==> config.mk <==
export PLATFORM = ihp-sg13g2
export DESIGN_NAME = fifo_rd_ctrl
export DESIGN_NICKNAME = d
export VERILOG_FILES = /design/src/rtl/fifo_pkg.sv /design/src/rtl/fifo_rd_ctrl.sv
export SDC_FILE = /design/constraint.sdc
export NUM_CORES = 1
export LEC_CHECK = 0
export ABC_AREA = 1
export ABC_CLOCK_PERIOD_IN_PS = 2700
export BUFFER_PORTS_ARGS = -buffer_cell sg13g2_buf_2
export CORE_AREA = 30 30 93 96
export DETAILED_ROUTE_END_ITERATION = 8
export DIE_AREA = 0 0 123 126
export PLACE_DENSITY = 0.67
export RECOVER_POWER = 50
export SLEW_MARGIN = 10
export SYNTH_ARGS = -nofsm -noshare
export SYNTH_HDL_FRONTEND = slang
export SYNTH_SLANG_ARGS = --single-unit
export TNS_END_PERCENT = 50
==> constraint.sdc <==
create_clock -name Dst_clk -period 2.7 [get_ports Dst_clk]
set_clock_uncertainty 0.15 [all_clocks]
set_input_delay 0.135 -clock Dst_clk [delete_from_list [all_inputs] [get_ports Dst_clk]]
set_output_delay 0.135 -clock Dst_clk [all_outputs]
set_load 0.02 [all_outputs]
==> src/rtl/fifo_pkg.sv <==
// Shared constants and Gray/binary pointer conversions for the async FIFO
// read- and write-side controllers.
package fifo_pkg;

  localparam int ADDR_WIDTH = 4;

  // Conversions work on a 32-bit container; narrower pointers are zero-extended
  // by the caller and the result sliced back, which leaves the low bits exact.
  function automatic logic [31:0] bin2gray(input logic [31:0] bin);
    return bin ^ (bin >> 1);
  endfunction

  function automatic logic [31:0] gray2bin(input logic [31:0] gray);
    logic [31:0] bin;
    bin[31] = gray[31];
    for (int i = 30; i >= 0; i--) begin
      bin[i] = bin[i+1] ^ gray[i];
    end
    return bin;
  endfunction

endpackage

==> src/rtl/fifo_rd_ctrl.sv <==
// Read-domain pointer and flag controller of the asynchronous FIFO: read
// address, Gray read pointer for the write domain, empty/level/underflow.
module fifo_rd_ctrl
  import fifo_pkg::*;
#(
  parameter int ADDR_WIDTH = fifo_pkg::ADDR_WIDTH,
  parameter int AEMPTY_TH  = 2
) (
  input  logic                  Dst_clk,
  input  logic                  rst,
  input  logic                  rd_en,
  input  logic [ADDR_WIDTH:0]   sync_wptr,
  output logic [ADDR_WIDTH-1:0] rd_addr,
  output logic [ADDR_WIDTH:0]   rd_ptr,
  output logic                  empty,
  output logic                  almost_empty,
  output logic [ADDR_WIDTH:0]   rd_level,
  output logic                  rd_underflow
);

  localparam int PTR_W = ADDR_WIDTH + 1;
  localparam logic [PTR_W-1:0] AE_TH = PTR_W'(AEMPTY_TH);

  logic [PTR_W-1:0] rd_bin_q, rd_bin_d;
  logic [PTR_W-1:0] rd_ptr_q, rd_gray_d;
  logic [PTR_W-1:0] level_q, level_d;
  logic [PTR_W-1:0] w_bin;
  logic [31:0]      gray_wide, wbin_wide;
  logic             empty_q, aempty_q, underflow_q;
  logic             rd_inc;

  always_comb begin
    rd_inc    = rd_en & ~empty_q;
    rd_bin_d  = rd_bin_q + {{(PTR_W-1){1'b0}}, rd_inc};
    gray_wide = bin2gray(32'(rd_bin_d));
    rd_gray_d = gray_wide[PTR_W-1:0];
    wbin_wide = gray2bin(32'(sync_wptr));
    w_bin     = wbin_wide[PTR_W-1:0];
    // Modulo-2**PTR_W difference copes with the write pointer having wrapped.
    level_d   = w_bin - rd_bin_d;
  end

  always_ff @(posedge Dst_clk) begin
    if (!rst) begin
      rd_bin_q    <= '0;
      rd_ptr_q    <= '0;
      level_q     <= '0;
      empty_q     <= 1'b1;
      aempty_q    <= 1'b1;
      underflow_q <= 1'b0;
    end else begin
      rd_bin_q    <= rd_bin_d;
      rd_ptr_q    <= rd_gray_d;
      level_q     <= level_d;
      empty_q     <= (rd_gray_d == sync_wptr);
      aempty_q    <= (level_d <= AE_TH);
      underflow_q <= rd_en & empty_q;
    end
  end

  assign rd_addr      = rd_bin_q[ADDR_WIDTH-1:0];
  assign rd_ptr       = rd_ptr_q;
  assign rd_level     = level_q;
  assign empty        = empty_q;
  assign almost_empty = aempty_q;
  assign rd_underflow = underflow_q;

endmodule
# [Word level (Yosys, flattened, before mapping)]
# Index checks and enable logic that the tools add are counted.
[classes] addsub=2 magnitude_cmp=1 n_eq_ne=1 n_bitwise=8
[ops] operator="5-bit by 1-bit adder with 5-bit output" count=1
[ops] operator="5-bit equality test" count=1
[ops] operator="5-bit by 2-bit less-or-equal comparator with 1-bit output (second input constant)" count=1
[ops] operator="5-bit subtractor" count=1
[ops] operator="5-bit by 4-bit bitwise XOR with 5-bit output" count=1
[ops] operator="1-bit bitwise XOR" count=4
[ops] operator="1-bit bitwise AND" count=2
[ops] operator="1-bit NOT" count=1
[totals] reg_bits=18 inputBits=8 elab_cells=18

# [Logic depth before layout (Yosys ltp)]
# Gate-level depths: netlist of the first run.
[depth] ltp_word=6 depth_mapped=16 mapped_depth_nobuf=16

# [Worst setup path after synthesis of the first run]
# No wires, ideal clock.
[synth_timing] kind="register to register" start="register empty_q, in the netlist empty" end="register aempty_q, in the netlist almost_empty" arrival_time_ns=1.264 slack_ns=1.168 path_stages_with_launch=12 cell_sequence="dfrbpq_1 inv_4 nand3_1 xnor2_1 xnor2_1 nand2_2 nand3_1 nand3_1 nand2_1 nor2_2 nor2_2 nor2b_2"
[synth_via] elab_chain_len=5
[synth_rtl] item="start, declared" line="fifo_rd_ctrl.sv:29" rtl="logic empty_q, aempty_q, underflow_q;"
[synth_rtl] item="start signal, assigned" line="fifo_rd_ctrl.sv:55" rtl="empty_q <= (rd_gray_d == sync_wptr);"
[synth_rtl] item="1-bit NOT" line="fifo_rd_ctrl.sv:33" rtl="rd_inc = rd_en & ~empty_q;"
[synth_rtl] item="1-bit bitwise AND" line="fifo_rd_ctrl.sv:33"
[synth_rtl] item="5-bit by 1-bit adder with 5-bit output" line="fifo_rd_ctrl.sv:34" rtl="rd_bin_d = rd_bin_q + {{(PTR_W-1){1'b0}}, rd_inc};"
[synth_rtl] item="5-bit subtractor" line="fifo_rd_ctrl.sv:40" rtl="level_d = w_bin - rd_bin_d;"
[synth_rtl] item="5-bit by 2-bit less-or-equal comparator with 1-bit output" line="fifo_rd_ctrl.sv:56" rtl="aempty_q <= (level_d <= AE_TH);"
[synth_rtl] item="end signal, assigned" line="fifo_rd_ctrl.sv:56"
[synth_rtl] item="end, declared" line="fifo_rd_ctrl.sv:29"
# Every way passes these cells.
# A chain may end at the register's enable or synchronous reset.

# [Worst setup path after layout of the first run]
[layout_timing] start="input port rd_en" end="register aempty_q, in the netlist almost_empty"
[layout_via] elab_chain_len=4
[layout_rtl] item="start, declared" line="fifo_rd_ctrl.sv:11" rtl="input logic rd_en,"
[layout_rtl] item="1-bit bitwise AND" line="fifo_rd_ctrl.sv:33"
[layout_rtl] item="5-bit by 1-bit adder with 5-bit output" line="fifo_rd_ctrl.sv:34"
[layout_rtl] item="5-bit subtractor" line="fifo_rd_ctrl.sv:40"
[layout_rtl] item="5-bit by 2-bit less-or-equal comparator with 1-bit output" line="fifo_rd_ctrl.sv:56"
# Every way passes these cells.

==> impl_results.md, run 1 <==
- Run status: finished clean
- Die Wd: 123 um
- Largest net degree at the start of global routing: 9
- Metal2 Use GR: roughly 6.8%
- Vias: 731
- Commonest cells post-synth: 17 x dfrbpq_1, 15 x nand2_1, 13 x xnor2_1, 11 x inv_1, 11 x nand3_1
- Total grt overflow: 0
- Final WL: between 3000 and 4000 um
- RSZ-0062 raised after global routing: false
- Yosys top cell by area: dfrbpq_1
- Mapped Area: between 1500 and 2000 um2
- Startpoint types: primary input
- Tap cells: 0
- Slew headroom: between 80% and 90%
- GRT Max-Usage Layer: Metal2
- # setup viols final: 0
- Power Density: ~260 nW/um2
- CP arrival: 1.72 ns
- Synth area leaders: dfrbpq_1 49%, xnor2_1 11%, nand2_1 6.4%
- Routed length on Metal2: approximately 1600 um
- PostCTS Resize Cnt: 0
- Routed length per instance: ~19 um
- Global Route Metal4 Usage: 0%
- Most used DFF post-synth: dfrbpq_1
- CP Class: primary input to flip-flop
- Syn_area_per_cell: 15.7 um2
- Setup ws final: 0.909 ns
- DR iter-0 viols: 28
- Slowest stage delay, CP: 0.34 ns
- Post-CTS Setup Bufs: 0
- Post-synthesis sequential area ratio: 49.2%
- Antenna viol nets, final: 0
- Metal3 Track Usage GR: under 10%
- Synthesized flop and latch total: 17
- Site Rows: 17
- Final Slew Violations: 0
- Layout Area Growth over Synthesis: 23.9%
- Placer Congestion: around 0.51
- CP Cell Sequence: dlygate4sd3_1 -> buf_2 -> nand3_1 -> xnor2_1 -> xnor2_1 -> nand2_2 -> nand3_1 -> nand3_1 -> nand2_1 -> nor2_2 -> nor2_2 -> nor2b_2
- First-pass GRT wire length: about 4800 um
- Reg area: approximately 830 um2
- Crit Path Max Fanout: 5
- Util after Layout: 52.3%
- Mapped Cells: 108
- Vias per cell: 4.60
- CP max-delay cell: dlygate4sd3_1
- Post-route clock period utilization: ~66%
- Post-synth top area share: slightly below 50%
- Sink Count: 17
- CP endpoint kind: flip-flop
- DRT Pass-1 Iters: 4
- TritonCTS clock tree: done
- Distinct cells, synth: 21
- Worst path buffer plus inverter count: 2
- CTS H-tree depth: 2
- Kind of cell adding the most delay to the critical path: simple AND/OR/NAND/NOR gates
- Peak supply drop: around 1700 uV
- Antenna cell count: 0
- Place WS: ~1.1 ns
- Worst EP required: 2.63 ns
- Skew-Pair Late Insertion Delay: 0.19 ns
- Clock root buffer: buf_2
- IO Port Bufs: 24
- Core region area: 4010 um2
- Vias in the first global route: 768
- R2R Setup Slk: between 1 and 1.5 ns
- Hold crit path type: primary input to flip-flop
- Initial antenna violation count: 0
- Synth warn: 1
- CTS Buf Count: 5
- Initial core utilization: a little over two fifths
- Cell mode on critical path: nand3_1
- Tightest Pin Transition: ~0.27 ns
- Fin crit period: 1.79 ns
- Static Leak: 123 nW
- WL Metal3: between 1000 and 1500 um
- Die Y-Extent: around 130 um
- Fmax: 0.558 GHz
- Number of I/O pins: 25
- Count leader, synth: dfrbpq_1
- Final TNS setup: 0 ns
- Dpl hpwl: between 2000 and 3000 um
- Global-route usage over all layers: under 10%
- Layout cell share with drive strength beyond 1: a little under a fifth
- Max-cap viol count: 0
- # DRC: 0
- Filler Cells Inserted: 257
- Max-fanout violation count: 0
- Hold Vio Cnt, Final: 0
- Tot Pwr: between 0.0005 and 0.0006 W
- Clock-pin slew on the worst setup and hold paths: approximately 0.05 ns
- Die area: about 15000 um2
- Final #Nets: 166
- Routed wl Metal4: approximately 34 um
- Multi-input combinational cell area: approximately 770 um2
- CTS Buffer Depth: 2
==> worst reg2reg max path, stage delays in order (launching register included) <==
cell      delay [ns]
dfrbpq_1        0.22
inv_4           0.03
nand3_1         0.14
xnor2_1         0.28
xnor2_1         0.20
nand2_2         0.09
nand3_1         0.06
nand3_1         0.12
nand2_1         0.07
nor2_2          0.04
nor2_2          0.04
nor2b_2         0.09
==> cells by family (layout without fill, tap and decap cells) <==
group | Yosys count | count (layout) | share of synthesized area, %
AO/OA/AOI/OAI | 4 | 4 | 2.36
XOR/XNOR | 16 | 16 | 13.7
buffers and inverters | 14 | 49 | 5.04
flip-flops | 17 | 17 | 49.2
other | 1 | 17 | 0.429
AND/OR/NAND/NOR | 56 | 56 | 29.3
==> path summary, 6_finish.rpt <==
path                              startpoint  cells after the start      endpoint
worst max-delay path                   rd_en                     12  almost_empty
worst min-delay path            sync_wptr[3]                      5         empty
worst max register to register         empty                     11  almost_empty
worst min register to register         empty                      1  rd_underflow
==> report_power, final <==
part	total (W)	switching [W]	internal (W)
sequential	0.000364	0.00000320	0.000360
combinational	0.0000850	0.0000509	0.0000340
clock	0.0000962	0.0000561	0.0000400
total	0.000545	0.000110	0.000435
==> cell usage in the layout (no fill, tap or decap), drive strengths merged, types with 3 or more instances in the layout <==
| cell | n |
|---|---|
| buf | 30 |
| nand2 | 23 |
| dfrbpq | 17 |
| tiehi | 17 |
| inv | 17 |
| nor2 | 14 |
| xnor2 | 13 |
| nand3 | 11 |
| xor2 | 3 |
==> stage by stage <==
step / hold WS, ns / cell area, um2 / instances
floorplan: 0.0540 / 1810 / 124
global placement: 0.161 / 2030 / 149
detailed placement: 0.165 / 2030 / 149
CTS: 0.0672 / 2130 / 159
global route: 0.0642 / 2100 / 159
finish: 0.0818 / 2100 / 159
==> final cells by class <==
class,instances,share of cell area [%]
Sequential cell,17,39.7
Clock buffer,5,2.16
Clock inverter,3,0.779
Multi-Input combinational cell,76,36.6
Inverter,14,4.07
Timing Repair Buffer,27,10.8
Tie cell,17,5.88
==> registers in the layout (all words and copies together) (netlist names) <==
name / count
rd_level: 5
rd_underflow: 1
rd_bin_q: 5
rd_ptr: 4
almost_empty: 1
empty: 1
==> metal layers <==
layer | part of all wire, % | vias up
Metal1 | - | 430
Metal2 | 53 | 296
Metal5 | 0 | -
Metal4 | 1.1 | 0
Metal3 | 46 | 5
==> what timing repair did <==
item | CTS | global route
setup endpoints to repair | 0 | 0
hold endpoints to repair | 2 | 0
hold buffers | 2 | 0
Power figures use the tool's default switching activity.
==> run 2, diff against run 1 <==
Settings changed: ABC_CLOCK_PERIOD_IN_PS 2700 to 1500, PLACE_DENSITY 0.67 to 0.7.
Clock period 2.7 ns to 1.5 ns, I/O delays scaled along.
==> run 2 against run 1 <==
  * The run now ends with negative setup slack unresolved
  * Cell area rose by 6.3%
  * First-iteration DRC count rose by 3.6%
  * Hold slack got worse by 0.049 ns
  * Flip-flop and latch count did not move
  * Register-to-register slack got worse by 1.1 ns
  * Sequential power rose by 80%
==> impl_results.md, run 2 (synthesis results as in run 1) <==
- Core region area: 4010 um2 (unchanged)
- Fin crit period: roughly 1.5 ns
- Worst r2r path cells: 12 (+1)
- Largest net degree at the start of global routing: 9 (unchanged)
- Placer Congestion: 0.525 (+3.7%)
- Number of I/O pins: 25 (unchanged)
- Antenna viol nets, final: 0 (unchanged)
- CP Class: flip-flop to flip-flop
- Hold Vio Cnt, Final: 0 (unchanged)
- Initial antenna violation count: 0 (unchanged)
- Reg-to-reg endpoint: almost_empty
- Routed length per instance: 17.5 um (-7.6%)
- Die area: 15500 um2 (unchanged)
- Crit path launch: empty
- Static Leak: 120 nW (-1.8%)
- Final WL: 3050 um (+1.2%)
- Post-place instance area: 2100 um2 (+3.0%)
- Die Y-Extent: 126 um (unchanged)
- Antenna cell count: 0 (unchanged)
- # DRC: 0 (unchanged)
- Die Wd: 123 um (unchanged)
- Filler Cells Inserted: 235 (-8.6%)
- Worst EP required: 1.42 ns (-1.21 ns)
- Final #Nets: 181 (+9.0%)
- Skew-Pair Late Insertion Delay: 0.19 ns (about the same)
- Peak supply drop: 3540 uV (+110%)
- Hold path cells: 5 (unchanged)
- Startpoint types: flip-flop
- Power Density: 446 nW/um2 (+72%)
- Routed length on Metal2: 1620 um (+1.3%)
- Site Rows: 17 (unchanged)
- CTS Buffer Depth: 2 (unchanged)
- Final Slew Violations: 0 (unchanged)
- Layout Area Growth over Synthesis: 31.7%
- Sink Count: 17 (unchanged)
- IO Port Bufs: 24 (unchanged)
- Global-route usage over all layers: 2.85% (-0.077 points)
- Tap cells: 0 (unchanged)
- # setup viols final: 1 (+1)
- Vias: 768 (+5.1%)
- Minimum hold slack: 0.0325 ns (-0.0493 ns)
- Max-cap viol count: 0 (unchanged)
- Hold Startpoint: sync_wptr[2]
- Hold Crit Endpoint: empty
- Total grt overflow: 0 (unchanged)
- Tot Pwr: 0.000996 W (+83%)
- RR Startpoint: empty
- CTS H-tree depth: 2 (unchanged)
- RSZ-0062 raised after global routing: true
- TritonCTS clock tree: done
- Fmax: approximately 0.67 GHz
- Crit Path Max Fanout: 3 (-2)
- CP endpoint kind: flip-flop
- Most frequent cells in the layout: 28 x buf_1, 17 x tiehi, 16 x buf_2
- Hold crit path type: primary input to flip-flop
- Routed wl Metal4: 32 um (-5.9%)
- Slew headroom: 93.9% (+4.5 points)
- CTS Buf Count: 5 (unchanged)
- Final Non-Filler Cells: 174 (+9.4%)
- Commonest non-fill, non-tap cell in the layout: buf_1
- R2R Setup Slk: -0.001 ns (-1.05 ns)
- Clock-pin slew on the worst setup and hold paths: 0.05 ns (about the same)
- Setup ws final: -0.00134 ns (-0.911 ns)
- DRT Pass-1 Iters: 5 (+1)
- WL Metal3: 1400 um (+1.3%)
- DR iter-0 viols: 29 (+3.6%)
- Max-fanout violation count: 0 (unchanged)
- Tightest Pin Transition: 0.154 ns (-0.113 ns)
- Post-route clock period utilization: 100%
- Failing checks: negative setup slack
- First-pass GRT wire length: 4660 um (-2.4%)
- Layout cell share with drive strength beyond 1: 20.7% (+2.5 points)
- Vias in the first global route: 793 (+3.3%)
- Run status: finished with violations
- Finished Cell Area: 2230 um2 (+6.3%)
- Dpl hpwl: 2570 um (+2.7%)
- Initial core utilization: 42.2% (unchanged)
- Clock root buffer: buf_2
- Placed cell count: 157 (+5.4%)
- CP arrival: 1.43 ns (-0.29 ns)
- Vias per cell: 4.41 (-4.0%)
run 2: how the worst max path moves through the flow:
stage              endpoint  cells past startpoint
6_report       almost_empty                     12
5_1_grt        almost_empty                     12
4_1_cts        almost_empty                     12
3_5_place_dp   almost_empty                     13
3_3_place_gp   almost_empty                     12
2_1_floorplan  almost_empty                     11
run 2: per-stage QoR:
step	setup WS, ns	util (%)	setup TNS, ns
after floorplan	-0.00242	-	-0.00242
after global placement	0.0104	52.3	0
after detailed placement	-0.0641	52.3	-0.0991
after CTS	-0.0199	56.2	-0.0199
after global routing	-0.119	55.6	-0.310
final	-0.00134	55.6	-0.00134
run 2: final cells by class:
cell class / count / area (um2) / area share [%]
Clock buffer: 5 / 45.4 / 2.03
Clock inverter: 3 / 16.3 / 0.732
Inverter: 14 / 85.3 / 3.82
Multi-Input combinational cell: 76 / 771 / 34.6
Sequential cell: 17 / 836 / 37.5
Tie cell: 17 / 123 / 5.53
Timing Repair Buffer: 42 / 352 / 15.8
run 2: worst max-delay path: stages (launching register included):
cell and delay, ns:
dfrbpq_2 0.20, inv_4 0.02, nand3_1 0.12, buf_1 0.11
xnor2_1 0.13, xnor2_1 0.14, nand2_2 0.07, nand3_1 0.06
nand3_1 0.14, nand2_1 0.08, nor2_2 0.04, nor2_2 0.04
nor2b_2 0.09
run 2: report_power, final:
| group | total (W) | switching [W] | internal [W] |
|---|---|---|---|
| clock network | 0.000172 | 0.000100 | 0.0000720 |
| registers | 0.000656 | 0.00000528 | 0.000650 |
| logic | 0.000168 | 0.0000968 | 0.0000707 |
run 2: routing by layer:
layer	global-route usage (%)	part of all wire, %	vias to the layer above
Metal1	-	-	459
Metal2	6.51	53	304
Metal3	5.04	46	5
Metal4	0	1.1	0
Metal5	0	0	-
run 2: what timing repair did:
action,4_1_cts,5_1_grt
hold buffers,3,0
endpoints found under the setup margin,3,4
hold endpoints to repair,8,0
setup buffers,6,0
pin swaps,6,4
gates resized for setup,1,0
==> run 3, diff against run 2 <==
==> constraint.sdc (replaced) <==
create_clock -name Dst_clk -period 1.5 [get_ports Dst_clk]
set_clock_uncertainty 0.15 [all_clocks]
set_input_delay 0 -clock Dst_clk [delete_from_list [all_inputs] [get_ports Dst_clk]]
set_output_delay 0 -clock Dst_clk [all_outputs]
set_load 0.02 [all_outputs]
==> run 3 against run 2 <==
  * The run still ends with negative setup slack unresolved
  * Critical endpoint unchanged
  * Fmax decreased by 3.0%
  * Wire length increased by 3.3%
  * Global-route usage increased by 0.077 points
  * Hold slack got worse by 0.010 ns
  * First-iteration DRC count increased by 28%
==> impl_results.md, run 3 (synthesis results as in run 1) <==
- Slew headroom: 93.5% (-0.39 points)
- Site Rows: 17 (unchanged)
- First-pass GRT wire length: 4860 um (+4.3%)
- Hold Vio Cnt, Final: 0 (unchanged)
- Initial antenna violation count: 0 (unchanged)
- DR iter-0 viols: 37 (+28%)
- Number of I/O pins: 25 (unchanged)
- GRT Max-Usage Layer: Metal2
- DRT Pass-1 Iters: 4 (-1)
- Crit Path Max Fanout: 3 (unchanged)
- Initial core utilization: 42.2% (unchanged)
- Global-route usage over all layers: 2.93% (+0.077 points)
- P_int: 0.000795 W (+0.21%)
- Layout cell share with drive strength beyond 1: 21.6% (+0.90 points)
- CTS H-tree depth: 2 (unchanged)
- Layout Area Growth over Synthesis: 34.9%
- P_sw: 0.000203 W (+0.35%)
- Vias in the first global route: 821 (+3.5%)
- CTS Buf Count: 5 (unchanged)
- Fmax: 0.646 GHz (-3.0%)
- Hold Startpoint: sync_wptr[4]
- Skew-Pair Late Insertion Delay: 0.19 ns (about the same)
- Clock root buffer: buf_2
- Total grt overflow: 0 (unchanged)
- Vias: 786 (+2.3%)
- Max-fanout violation count: 0 (unchanged)
- Core region area: 4010 um2 (unchanged)
- Global Route Metal4 Usage: 0% (unchanged)
- Startpoint types: flip-flop
- Worst r2r path cells: 11 (-1)
- Routed length per instance: 17.9 um (+2.1%)
- Final #Nets: 183 (+1.1%)
- Power share of the clock group: 17.3% (about the same)
- Metal3 Track Usage GR: 4.95% (-0.090 points)
- Most frequent cells in the layout: 25 x buf_1, 17 x tiehi, 17 x buf_2
- Finished Cell Area: 2280 um2 (+2.4%)
- Fin crit period: 1.55 ns (+0.0467 ns)
- Dpl hpwl: 2570 um (about the same)
- Tightest Pin Transition: 0.164 ns (+0.00969 ns)
- Antenna cell count: 0 (unchanged)
- # setup viols final: 1 (unchanged)
- Minimum hold slack: 0.0221 ns (-0.0104 ns)
- Sink Count: 17 (unchanged)
- Slowest stage delay, CP: 0.20 ns (about the same)
- Die area: 15500 um2 (unchanged)
- Max-cap viol count: 0 (unchanged)
- Commonest non-fill, non-tap cell in the layout: buf_1
- Power Density: 437 nW/um2 (-2.2%)
- Largest net degree at the start of global routing: 9 (unchanged)
- CP max-delay cell: dfrbpq_2
- Hold crit path type: primary input to flip-flop
- Vias per cell: 4.47 (+1.2%)
- Hold path cells: 5 (unchanged)
- Logic pwr share: 17.0% (+0.2 points)
- Worst EP required: 1.42 ns (about the same)
- Final Slew Violations: 0 (unchanged)
- Sw Share: 20.4% (+0.024 points)
- Static Leak: 116 nW (-4.0%)
- Placed cell count: 157 (unchanged)
- Tap cells: 0 (unchanged)
- # DRC: 0 (unchanged)
- Post-route clock period utilization: 103% (+3.1 points)
- Tot Pwr: 0.000998 W (+0.23%)
- Failing checks: negative setup slack
- Post-place instance area: 2100 um2 (unchanged)
- CTS Buffer Depth: 2 (unchanged)
- CP endpoint kind: flip-flop
- Metal2 Use GR: 6.99% (+0.48 points)
- Clock-pin slew on the worst setup and hold paths: 0.05 ns (about the same)
- Cell mode on critical path: nand3_1
- RR Startpoint: empty
- Placer Congestion: 0.525 (about the same)
- Peak supply drop: 3050 uV (-14%)
- CP Cell Sequence: inv_4 -> nand3_1 -> xnor2_1 -> xnor2_1 -> nand2_2 -> nand3_1 -> nand3_1 -> nand2_1 -> nor2_2 -> nor2_2 -> nor2b_2
- IO Port Bufs: 24 (unchanged)
- Antenna viol nets, final: 0 (unchanged)
- Run status: finished with violations
- CP arrival: 1.47 ns (+0.04 ns)
- Sequential share of power: 65.7% (about the same)
- RSZ-0062 raised after global routing: true
- Final Non-Filler Cells: 176 (+1.1%)
- Final WL: 3140 um (+3.3%)
- Die Wd: 123 um (unchanged)
- Die Y-Extent: 126 um (unchanged)
- Setup ws final: -0.0480 ns (-0.0467 ns)
- Crit path launch: empty
- TritonCTS clock tree: done
- CP Class: flip-flop to flip-flop
run 3: changes by cell type in the layout (fill, tap and decap cells not counted), sizes merged:
cell,before,now
buf,44,42
dlygate4sd3,3,7
run 3: power by group through the flow:
stage / Sequential [W] / Clock [W] / Combinational [W]
floorplan: 0.000684 / 0 / 0.0000891
global placement: 0.000665 / 0 / 0.000160
detailed placement: 0.000665 / 0 / 0.000165
global route: 0.000656 / 0.000197 / 0.000189
finish: 0.000656 / 0.000172 / 0.000170
CTS: 0.000656 / 0.000179 / 0.000178
run 3: metrics by stage:
step / util (%) / setup WS (ns) / TNS, ns
floorplan: - / -0.00242 / -0.00242
global placement: 52.3 / 0.0185 / 0
detailed placement: 52.3 / -0.0607 / -0.0743
CTS: 57.3 / -0.0222 / -0.0222
global route: 57.0 / -0.166 / -0.418
finish: 57.0 / -0.0480 / -0.0480
run 3: layout make-up:
class,instances,area (um2)
tie,17,123
clock inverter,3,16.3
sequential,17,836
multi-input combinational,76,771
clock buffer,5,45.4
timing repair buffer,44,405
inverter,14,87.1
fill,246,1730
run 3: critical path, delay by kind of cell, from the launching register on:
family / cells / cell delay (ns)
xor gates and xnor gates: 2 / 0.34
DFF: 1 / 0.20
buffers and inverters: 1 / 0.03
and+or+nand+nor: 8 / 0.72
run 3: worst paths after layout:
check                       to  slack, ns
hold / removal           empty       0.02
setup reg to reg  almost_empty      -0.05
setup / recovery  almost_empty      -0.05
hold reg to reg      rd_ptr[3]       0.26
run 3: layer usage:
| layer | vias up | wire length (um) | part of all wire, % |
|---|---|---|---|
| Metal2 | 316 | 1720 | 55 |
| Metal3 | 7 | 1380 | 44 |
| Metal1 | 463 | - | - |
| Metal4 | 0 | 39 | 1.2 |
| Metal5 | - | 0 | 0 |
run 3: repair_timing:
item                                    4_1_cts  5_1_grt
setup buffers                                 3        1
endpoints found under the setup margin        3        4
endpoints found under the hold margin         9        0
pin swaps                                     4        0
hold buffers                                  7        0
gates resized for setup                       2        0
